==> src/rtl/pipelined_ling_addsub.sv <==
`default_nettype none
// pipelined_ling_addsub: two-stage add/sub using Ling pseudo-carries in 4-bit sub-blocks,
// 8-bit group generate/propagate and lookahead across groups. Rev 1.0
module pipelined_ling_addsub #(
  parameter int WIDTH = 32
) (
  input  logic             clk,
  input  logic             rst_n,
  input  logic             in_valid,
  output logic             in_ready,
  input  logic [WIDTH-1:0] a,
  input  logic [WIDTH-1:0] b,
  input  logic             cin,
  input  logic             sub,
  input  logic             chain,
  output logic             out_valid,
  input  logic             out_ready,
  output logic [WIDTH-1:0] sum,
  output logic             cout,
  output logic             ovf
);
  localparam int NG = WIDTH / 8;

  // Carries into bits 0..3 of a sub-block; h(i+1) = g(i) | t(i-1)&h(i), c(i) = t(i-1)&h(i)
  function automatic logic [3:0] ling_carries(input logic [2:0] g, input logic [2:0] t,
                                              input logic cb);
    logic h1, h2, h3;
    h1 = g[0] | cb;
    h2 = g[1] | g[0] | (t[0] & cb);
    h3 = g[2] | g[1] | (t[1] & g[0]) | (t[1] & t[0] & cb);
    return {t[2] & h3, t[1] & h2, t[0] & h1, cb};
  endfunction

  function automatic logic ling_cout(input logic [3:0] g, input logic [3:0] t, input logic cb);
    logic h4;
    h4 = g[3] | g[2] | (t[2] & g[1]) | (t[2] & t[1] & g[0]) | (t[2] & t[1] & t[0] & cb);
    return t[3] & h4;
  endfunction

  logic             s1_valid, s1_sub, s1_cin, s1_chain;
  logic [WIDTH-1:0] s1_a, s1_b;
  logic [NG-1:0]    s1_gg, s1_gp;
  logic             carry_reg;

  logic             s1_adv, accept;
  logic [WIDTH-1:0] b_eff, p1, p2, cbit, sum_c;
  logic [NG-1:0]    gg_c, gp_c;
  logic [NG:0]      eg, grp_c;
  logic             cin_eff, cout_c, ovf_c, c_acc, term, c_mid;

  assign s1_adv   = ~out_valid | out_ready;
  assign in_ready = ~s1_valid | s1_adv;
  assign accept   = in_valid & in_ready;
  assign b_eff    = sub ? ~b : b;
  assign p1       = a ^ b_eff;

  always_comb begin
    gg_c = '0;
    gp_c = '0;
    for (int k = 0; k < NG; k++) begin
      gp_c[k] = &p1[8*k +: 8];
      gg_c[k] = ling_cout(a[8*k+4 +: 4] & b_eff[8*k+4 +: 4], a[8*k+4 +: 4] | b_eff[8*k+4 +: 4], 1'b0)
              | (&p1[8*k+4 +: 4]
                 & ling_cout(a[8*k +: 4] & b_eff[8*k +: 4], a[8*k +: 4] | b_eff[8*k +: 4], 1'b0));
    end
  end

  assign cin_eff = s1_chain ? carry_reg : (s1_sub | s1_cin);
  assign eg      = {s1_gg, cin_eff};
  assign p2      = s1_a ^ s1_b;

  // Group carry k is the OR over every earlier generate gated by all propagates in between.
  always_comb begin
    grp_c = '0;
    cbit  = '0;
    c_acc = 1'b0;
    term  = 1'b0;
    c_mid = 1'b0;
    for (int k = 0; k <= NG; k++) begin
      c_acc = 1'b0;
      for (int j = 0; j <= k; j++) begin
        term = eg[j];
        for (int m = j + 1; m <= k; m++) term = term & s1_gp[m-1];
        c_acc = c_acc | term;
      end
      grp_c[k] = c_acc;
    end
    for (int k = 0; k < NG; k++) begin
      c_mid = ling_cout(s1_a[8*k +: 4] & s1_b[8*k +: 4], s1_a[8*k +: 4] | s1_b[8*k +: 4], grp_c[k]);
      cbit[8*k +: 4]   = ling_carries(s1_a[8*k +: 3] & s1_b[8*k +: 3],
                                      s1_a[8*k +: 3] | s1_b[8*k +: 3], grp_c[k]);
      cbit[8*k+4 +: 4] = ling_carries(s1_a[8*k+4 +: 3] & s1_b[8*k+4 +: 3],
                                      s1_a[8*k+4 +: 3] | s1_b[8*k+4 +: 3], c_mid);
    end
  end

  assign sum_c  = p2 ^ cbit;
  assign cout_c = grp_c[NG];
  assign ovf_c  = cbit[WIDTH-1] ^ cout_c;

  always_ff @(posedge clk) begin
    if (!rst_n) begin
      s1_valid  <= 1'b0;
      out_valid <= 1'b0;
      carry_reg <= 1'b0;
      sum       <= '0;
      cout      <= 1'b0;
      ovf       <= 1'b0;
    end else begin
      if (s1_adv) begin
        out_valid <= s1_valid;
        if (s1_valid) begin
          sum       <= sum_c;
          cout      <= cout_c;
          ovf       <= ovf_c;
          carry_reg <= cout_c;
        end
      end
      if (in_ready) s1_valid <= in_valid;
    end
  end

  always_ff @(posedge clk) begin
    if (accept) begin
      s1_a     <= a;
      s1_b     <= b_eff;
      s1_sub   <= sub;
      s1_cin   <= cin;
      s1_chain <= chain;
      s1_gg    <= gg_c;
      s1_gp    <= gp_c;
    end
  end
endmodule
`default_nettype wire

==> config.mk <==
export PLATFORM = ihp-sg13g2
export DESIGN_NAME = pipelined_ling_addsub
export DESIGN_NICKNAME = d
export VERILOG_FILES = /design/src/rtl/pipelined_ling_addsub.sv
export SDC_FILE = /design/constraint.sdc
export NUM_CORES = 1
export LEC_CHECK = 0
export BUFFER_PORTS_ARGS = -buffer_cell sg13g2_buf_2
export CORE_MARGIN = 22
export CORE_UTILIZATION = 45
export CTS_BUF_LIST = sg13g2_buf_4 sg13g2_buf_8
export CTS_CLUSTER_DIAMETER = 150
export DETAILED_ROUTE_END_ITERATION = 8
export HOLD_SLACK_MARGIN = 0.1
export PLACE_DENSITY_LB_ADDON = 0.2
export REMOVE_ABC_BUFFERS = 1
export SLEW_MARGIN = 20
export SYNTH_ARGS = -nofsm -noshare
export SYNTH_HDL_FRONTEND = slang
export SYNTH_SLANG_ARGS = --single-unit
==> constraint.sdc <==
create_clock -name clk -period 1.5 [get_ports clk]
set_input_delay 0.075 -clock clk [delete_from_list [all_inputs] [get_ports clk]]
set_output_delay 0.075 -clock clk [all_outputs]
set_load 0.03 [all_outputs]
==> impl_metrics.yaml, run 1 <==
outcome:
  status: "complete, but fails checks"
  violations: "max-fanout violations, negative setup slack"
synthesis:
  synth_commonest_cells: "dfrbpq_1, nand2_1, o21ai_1"
  yosysTopAreaCell: "dfrbpq_1"
  syn_inst: 879
  syn_avg_cell_area_um2: 14.8
  synth_cell_types: 34
  synth.area.top_cells: "dfrbpq_1, xnor2_1, o21ai_1, nand2_1, a21oi_1"
  yosysSeqAreaShare_pct: 41.9
  yosys_warnings: 1
  netlist_area_mm2: 0.0130
  synth-main-ff-cell: "dfrbpq_1"
  yosysTopAreaCellShare_pct: 41.9
  synth_seq_cells: 111
  yosysMostFrequentCell: "dfrbpq_1"
cells_and_area:
  fillCellCount: 1582
  antennaDiodeCount: 0
  area_delta_synth_final_pct: 27.1
  fin_nets: 1295
  multi_input_area_mm2: 0.00659
  seq_area_mm2: 0.00545
  layout-drive-gt1-share_pct: 13.7
clock_network:
  htree_levels: 4
  clock_latency_ps: 240
  root_buffer: "buf_8"
  cts.sinks: 111
  cts_buffers: 17
  clk_path_buf_depth: 2
  cts_tree: "done"
  path_clk_slew_ps: 30
pwr:
  power.density_mw_per_mm2: 473
  power_mw: 7.79
  leakage_nw: 819
  vdd_ir_drop_max_mv: 5.05
timing:
  slew_headroom_pct: 87.9
  hold_ws_ps: 123
  period_share_pct: 105
  hold_viol: 0
  fmax_mhz: 637
  tightest_slew_ps: 304
  finalWorstSetupSlack_ps: -68.7
  fanout_violations: 1
  setup_violations: 4
  final.setup_skew_ps: 2.77
  maxSlewViolCount: 0
  min_period_ps: 1570
  rsz0062_at_grt: "true"
  setup_tns_ps: -177
worst_setup_path:
  end_kind: "flip-flop"
  path_class: "flip-flop to flip-flop"
  cp_max_fo: 4
  ff2ff_setup_slack_ps: -70
  cp_data_arrival_time_ps: 1690
  slowest_stage: "a22oi_1"
  r2r_end: "sum[23]"
  timing.critical_path.buf_inv: 1
  crit_cells: 10
  rr_startpoint: "s1_sub"
  rr_worst_depth: 10
  cp-endpoint: "sum[23]"
  crit_path_start_kind: "flip-flop"
  path_cells: "nor3_2 > or3_2 > nand3_1 > a22oi_1 > buf_1 > o21ai_1 > o21ai_1 > a22oi_1 > mux2_1 > nor2_1"
  crit_start: "s1_sub"
  crit_required_ps: 1620
  crit_family: "compound AO/OA/AOI/OAI gates"
  critPathMaxStageDelay_ps: 230
drt:
  ant_nets: 0
  drc_errors: 0
  dr.pass1.iters: 4
  wl_per_cell_um: 22.0
  wl_mm: 26.9
  drt_iter0_markers: 309
  drt-vias-per-instance: 5.42
  vias: 6632
placed_design:
  port_buffers: 106
  place_ws_ps: -73.4
  place_congestion: 0.519
  hpwl_mm: 21.2
floorplan:
  rows: 44
  fp.coreArea_mm2: 0.0282
  nWellTaps: 0
  dieArea_mm2: 0.0457
  io_pins: 107
  die_h_um: 214
  start_util_pct: 46.0
  die_width_um: 214
global_routing:
  antenna_found_initial: 0
  grt_overflow: 0
  grt_pass1_wl_mm: 41.8
  grt_max_degree: 17
  grt_pass1_vias: 6661
  grt.total_usage_pct: 7.89
job:
  drv_cap: 0
min_path:
  hold_class: "input pin to flip-flop"
state kept, by name (all words and copies together) (netlist names), 4 cells and up:
signal / cells
s1_a: 32
s1_gg: 4
s1_gp: 4
s1_b: 32
sum: 32
layout make-up:
type	count	area share (%)
clock buffer	17	2.43
clock inverter	1	0.0330
inverter	75	2.48
multi-input combinational	633	40.0
sequential	111	33.1
tie	111	4.89
timing repair buffer	275	17.1
how the worst min path moves through the flow:
stage	startpoint	to	slack, ps	depth (start not counted)
floorplan	rst_n	out_valid	160	2
detailed placement	a[9]	s1_a[9]	270	3
finish	b[25]	s1_b[25]	120	3
global placement	a[10]	s1_a[10]	260	3
global route	sub	s1_b[30]	100	3
CTS	b[25]	s1_b[25]	100	3
layout by cell type (no fill, tap or decap), drive strengths merged:
cell type    count
a221oi          33
buf            231
nor2b            9
o21ai          101
dfrbpq         111
or2             18
nand3           19
nand3b           4
nor3            25
or4              1
dlygate4sd3     61
or3              2
xnor2           66
tiehi          111
and2             9
mux2            19
xor2            27
nor2            58
nand2          104
nand4           11
a21oi           61
inv             76
nand2b           6
nor4             5
a22oi           31
a21o            23
and3             1
metal layers:
layer,wire length [um],global-route usage [%],up-vias
Metal5,0,0,-
Metal1,-,-,3667
Metal3,11200,12.1,91
Metal2,15300,20.3,2874
Metal4,447,0.0294,0
per-stage QoR:
step / utilization [%] / instances / area, um^2
2_1_floorplan: - / 930 / 13200
3_3_place_gp: 52.8 / 1126 / 14900
3_5_place_dp: 52.8 / 1126 / 14900
4_1_cts: 58.0 / 1212 / 16300
5_1_grt: 58.5 / 1223 / 16500
6_report: 58.5 / 1223 / 16500
repair_timing:
action / CTS / global route
setup buffers: 7 / 11
gates cloned: 0 / 0
pin swaps: 15 / 19
resized for setup: 5 / 16
hold endpoints to repair: 63 / 0
hold buffers: 61 / 0
endpoints found under the setup margin: 10 / 29
power breakdown:
group | switching, mW | internal (mW)
combinational | 0.891 | 0.802
clock | 0.709 | 0.829
sequential | 0.191 | 4.36
cell families (layout without fill, tap and decap cells):
logic type / Yosys count / count (layout) / share of synthesized area, %
DFF: 111 / 111 / 41.9
xor gates and xnor gates: 93 / 93 / 10.4
AOI/OAI and AO/OA: 249 / 249 / 19.9
other: 1 / 111 / 0.0560
buffers and inverters: 134 / 368 / 7.57
and+or+nand+nor: 272 / 272 / 17.5
muxes: 19 / 19 / 2.67
worst reg2reg max path: stages (launching register included):
cell and delay [ps]:
dfrbpq_1 180, nor3_2 110, or3_2 130, nand3_1 170, a22oi_1 230, buf_1 130, o21ai_1 70, o21ai_1 120
a22oi_1 120, mux2_1 140, nor2_1 50
Note: power is estimated with default switching activity, not from simulation.
==> run 2, diff against run 1 <==
- RECOVER_POWER: unset -> 100
==> run 2 against run 1 <==
Net effect: the flow still finishes with violations (max-fanout violations, negative setup slack); critical path type unchanged; sequential share of layout area increased by 0.23 points; register-to-register slack gained 20 ps; routed wire length hardly changed.
==> impl_metrics.yaml, run 2 (synthesis gave the netlist of run 1 again) <==
outcome:
  status: "complete, but fails checks"
  violations: "max-fanout violations, negative setup slack"
global_routing:
  busiest_layer: "Metal2"
  metal3_usage_pct: 12.1
  grt_pass1_vias: 6661
  grt_pass1_wl_mm: 41.8
  use_metal4_pct: 0.0294
  grt_max_degree: 17
  grt.total_usage_pct: 7.89
  grt_overflow: 0
  gr-usage-metal2_pct: 20.3
  antenna_found_initial: 0
timing:
  fanout_violations: 1
  period_share_pct: 103
  min_period_ps: 1550
  setup_violations: 6
  slew_headroom_pct: 88.0
  tightest_slew_ps: 300
  final.setup_skew_ps: 2.92
  setup_tns_ps: -128
  maxSlewViolCount: 0
  fmax_mhz: 644
  rsz0062_at_grt: "true"
  finalWorstSetupSlack_ps: -52.2
  hold_viol: 0
drt:
  vias: 6594
  drt-vias-per-instance: 5.39
  dr_wl_metal3_mm: 11.1
  wl_mm: 26.8
  drc_errors: 0
  dr.pass1.iters: 4
  wl_metal2_mm: 15.4
  wl_per_cell_um: 21.9
  ant_nets: 0
  drt_iter0_markers: 304
  wl_metal4_um: 282
floorplan:
  die_h_um: 214
  die_width_um: 214
  io_pins: 107
  dieArea_mm2: 0.0457
  start_util_pct: 46.0
  rows: 44
  nWellTaps: 0
  fp.coreArea_mm2: 0.0282
cells_and_area:
  final_common_cell: "buf_1"
  stdcell_count: 1223
  fin_nets: 1295
  reg_top3: "s1_a: 32 flops, s1_b: 32 flops, sum: 32 flops"
  fillCellCount: 1614
  mostFrequentLayoutCells: "buf_1, tiehi, dfrbpq_1, nand2_1, o21ai_1"
  layout-drive-gt1-share_pct: 9.48
  area_delta_synth_final_pct: 26.2
  final_area_mm2: 0.0164
  antennaDiodeCount: 0
  final_util_pct: 58.1
worst_setup_path:
  path_cells: "nor3_2 > or3_2 > nand3_1 > a22oi_1 > buf_1 > o21ai_1 > o21ai_1 > a22oi_1 > mux2_1 > nor2_1"
  rr_worst_depth: 10
  slowest_stage: "a22oi_1"
  crit_path_start_kind: "flip-flop"
  crit_start: "s1_sub"
  r2r_end: "sum[23]"
  cp_data_arrival_time_ps: 1670
  cp-endpoint: "sum[23]"
  crit_required_ps: 1620
  rr_startpoint: "s1_sub"
  end_kind: "flip-flop"
  cp_max_fo: 4
  path_class: "flip-flop to flip-flop"
  critPathMaxStageDelay_ps: 220
  ff2ff_setup_slack_ps: -50
clock_network:
  clk_path_buf_depth: 2
  cts_tree: "done"
  path_clk_slew_ps: 30
  clock_latency_ps: 240
  cts.sinks: 111
  htree_levels: 4
  root_buffer: "buf_8"
  cts_buffers: 17
job:
  drv_cap: 0
placed_design:
  place_area_mm2: 0.0149
  place_ws_ps: -73.4
  dp_cells: 1126
  place_congestion: 0.519
  hpwl_mm: 21.2
  port_buffers: 106
pwr:
  leakage_nw: 818
  power.density_mw_per_mm2: 474
  vdd_ir_drop_max_mv: 5.40
min_path:
  hold_class: "input pin to flip-flop"
## run 2: critical path: cells and delay by family (launching register included)
kind                   cells  cell delay, ps
AO/OA/AOI/OAI              4             530
buffers and inverters      1             130
AND/OR/NAND/NOR            4             450
multiplexers               1             140
flip-flops                 1             180
## run 2: cell type report
type	count	area [um^2]	area share [%]
tie cells	111	806	4.92
flip-flops and latches	111	5450	33.3
repair buffers	275	2720	16.6
clock buffers	17	401	2.45
inverters	75	408	2.49
multi-input cells	633	6580	40.2
clock inverters	1	5.44	0.0333
## run 2: routing by layer
metal	up-vias	part of all wire, %
Metal1	3669	-
Metal2	2860	57
Metal3	65	42
Metal4	0	1.1
Metal5	-	0
## run 2: what timing repair did
| action | CTS | global route |
|---|---|---|
| hold buffers | 61 | 0 |
| hold endpoints to repair | 63 | 0 |
| setup endpoints to repair | 10 | 29 |
| pin swaps | 15 | 19 |
| setup buffers | 7 | 11 |
| gates cloned | 0 | 0 |
| gates resized for setup | 5 | 16 |
## run 2: worst min path at each step
stage | depth (start not counted) | end | slack [ps] | from
finish | 3 | s1_b[25] | 120 | b[25]
global route | 3 | s1_b[30] | 100 | sub
CTS | 3 | s1_b[25] | 100 | b[25]
detailed placement | 3 | s1_a[9] | 270 | a[9]
global placement | 3 | s1_a[10] | 260 | a[10]
floorplan | 2 | out_valid | 160 | rst_n
## run 2: metrics by stage
stage / power (mW) / hold WS, ps
after global routing: 8.11 / 103
after CTS: 7.80 / 102
final: 7.76 / 122
after floorplan: 5.60 / 160
after global placement: 6.10 / 265
after detailed placement: 6.12 / 273
## run 2: where the power goes
group          internal [mW]  total (mW)  switching [mW]
clock network          0.829        1.54           0.712
registers               4.36        4.55           0.189
logic                  0.774        1.66           0.888
total                   5.97        7.76            1.79
==> run 3, diff against run 2 <==
- CTS_CLUSTER_SIZE: unset -> 4
- RECOVER_POWER: 100 -> 25
==> run 3 against run 2 <==
Net effect: sequential share of layout area fell by 0.11 points; global-route usage did not move; non-clock buffer count did not move; routed wire length fell by 0.19%; the flow still finishes with violations (max-fanout violations, negative setup slack); clock skew fell by 0.67 ps; combinational power barely moved; cell area rose by 0.34%; worst hold slack got worse by 1.8 ps; final cell count did not move.
==> impl_metrics.yaml, run 3 (synthesis gave the netlist of run 1 again) <==
drt:
  wl_per_cell_um: 21.9
  vias: 6603
  ant_nets: 0
  dr.pass1.iters: 4
  drt-vias-per-instance: 5.40
  drc_errors: 0
  wl_mm: 26.8
  drt_iter0_markers: 338
pwr:
  comb_power_share_pct: 21.5
  power.density_mw_per_mm2: 473
  power_mw: 7.76
  p_seq_share_pct: 58.6
  cellInternalPower_mw: 5.98
  vdd_ir_drop_max_mv: 5.39
  leakage_nw: 817
  switchingPower_mw: 1.79
  swShare_pct: 23.0
  clkPwrFrac_pct: 19.8
placed_design:
  dp_cells: 1126
  hpwl_mm: 21.2
  place_congestion: 0.519
  place_ws_ps: -73.4
  port_buffers: 106
worst_setup_path:
  crit_start: "s1_sub"
  r2r_end: "sum[23]"
  crit_required_ps: 1620
  cp_data_arrival_time_ps: 1690
  end_kind: "flip-flop"
  path_class: "flip-flop to flip-flop"
  ff2ff_setup_slack_ps: -70
  cp_max_fo: 4
  cp-endpoint: "sum[23]"
  rr_worst_depth: 10
  rr_startpoint: "s1_sub"
  crit_path_start_kind: "flip-flop"
floorplan:
  nWellTaps: 0
  fp.coreArea_mm2: 0.0282
  die_width_um: 214
  dieArea_mm2: 0.0457
  io_pins: 107
  start_util_pct: 46.0
  die_h_um: 214
  rows: 44
timing:
  final.setup_skew_ps: 2.25
  period_share_pct: 105
  tightest_slew_ps: 291
  finalWorstSetupSlack_ps: -69.4
  setup_violations: 4
  fanout_violations: 1
  hold_viol: 0
  rsz0062_at_grt: "true"
  slew_headroom_pct: 88.4
  fmax_mhz: 637
  min_period_ps: 1570
  maxSlewViolCount: 0
global_routing:
  grt_pass1_wl_mm: 41.8
  antenna_found_initial: 0
  grt_pass1_vias: 6661
  grt_max_degree: 17
  grt_overflow: 0
  grt.total_usage_pct: 7.89
cells_and_area:
  fin_nets: 1295
  antennaDiodeCount: 0
  stdcell_count: 1223
  final_common_cell: "buf_1"
  reg_top3: "s1_a: 32 flops, s1_b: 32 flops, sum: 32 flops"
  layout-drive-gt1-share_pct: 11.0
  area_delta_synth_final_pct: 26.6
  mostFrequentLayoutCells: "buf_1, tiehi, dfrbpq_1, nand2_1, o21ai_1"
outcome:
  status: "complete, but fails checks"
  violations: "max-fanout violations, negative setup slack"
clock_network:
  cts_buffers: 17
  clk_path_buf_depth: 2
  htree_levels: 4
  root_buffer: "buf_8"
  path_clk_slew_ps: 30
  clock_latency_ps: 240
  cts.sinks: 111
  cts_tree: "done"
job:
  drv_cap: 0
min_path:
  hold_class: "input pin to flip-flop"
  worstHoldStart: "b[25]"
run 3: worst min path at each step:
stage,to,slack [ps],cells after the start
after floorplan,out_valid,160,2
after CTS,s1_b[25],100,3
after global routing,s1_b[30],100,3
after global placement,s1_a[10],260,3
after detailed placement,s1_a[9],270,3
final,s1_b[25],120,3
run 3: final cells by class:
type / count / area [um^2]
Fill cell: 1599 / 11800
Multi-Input combinational cell: 633 / 6590
Sequential cell: 111 / 5450
Timing Repair Buffer: 275 / 2760
Tie cell: 111 / 806
Inverter: 75 / 408
Clock buffer: 17 / 401
Clock inverter: 1 / 5.44
run 3: per-layer routing:
layer | up-vias | GRT usage [%] | wire, um
Metal5 | - | 0 | 0
Metal4 | 0 | 0.0294 | 342
Metal3 | 80 | 12.1 | 11100
Metal2 | 2854 | 20.3 | 15300
Metal1 | 3669 | - | -
run 3: per-stage QoR:
| stage | setup TNS, ps | util, % | instance area [um^2] | hold WS [ps] |
|---|---|---|---|---|
| 3_5_place_dp | -355 | 52.8 | 14900 | 273 |
| 2_1_floorplan | -42870 | - | 13200 | 160 |
| 6_report | -176 | 58.3 | 16400 | 121 |
| 4_1_cts | -86.9 | 58.0 | 16300 | 102 |
| 5_1_grt | -1900 | 58.3 | 16400 | 103 |
| 3_3_place_gp | -22.8 | 52.8 | 14900 | 265 |
run 3: timing repair:
item	4_1_cts	5_1_grt
setup buffers	7	11
hold buffers	61	0
resized for setup	5	16
setup endpoints to repair	10	29
hold endpoints to repair	63	0
pin swaps	15	19
run 3: critical path: stages (launching register included):
cell and delay, ps:
dfrbpq_1 180, nor3_2 110, or3_2 130, nand3_1 170
a22oi_1 230, buf_1 130, o21ai_1 70, o21ai_1 120
a22oi_1 120, mux2_1 140, nor2_1 50
run 3: power groups by stage:
| stage | logic [mW] | registers, mW | clock network, mW |
|---|---|---|---|
| after CTS | 1.65 | 4.55 | 1.59 |
| after global placement | 1.52 | 4.58 | 0 |
| final | 1.67 | 4.55 | 1.54 |
| after global routing | 1.85 | 4.58 | 1.68 |
| after detailed placement | 1.54 | 4.59 | 0 |
| after floorplan | 0.970 | 4.63 | 0 |
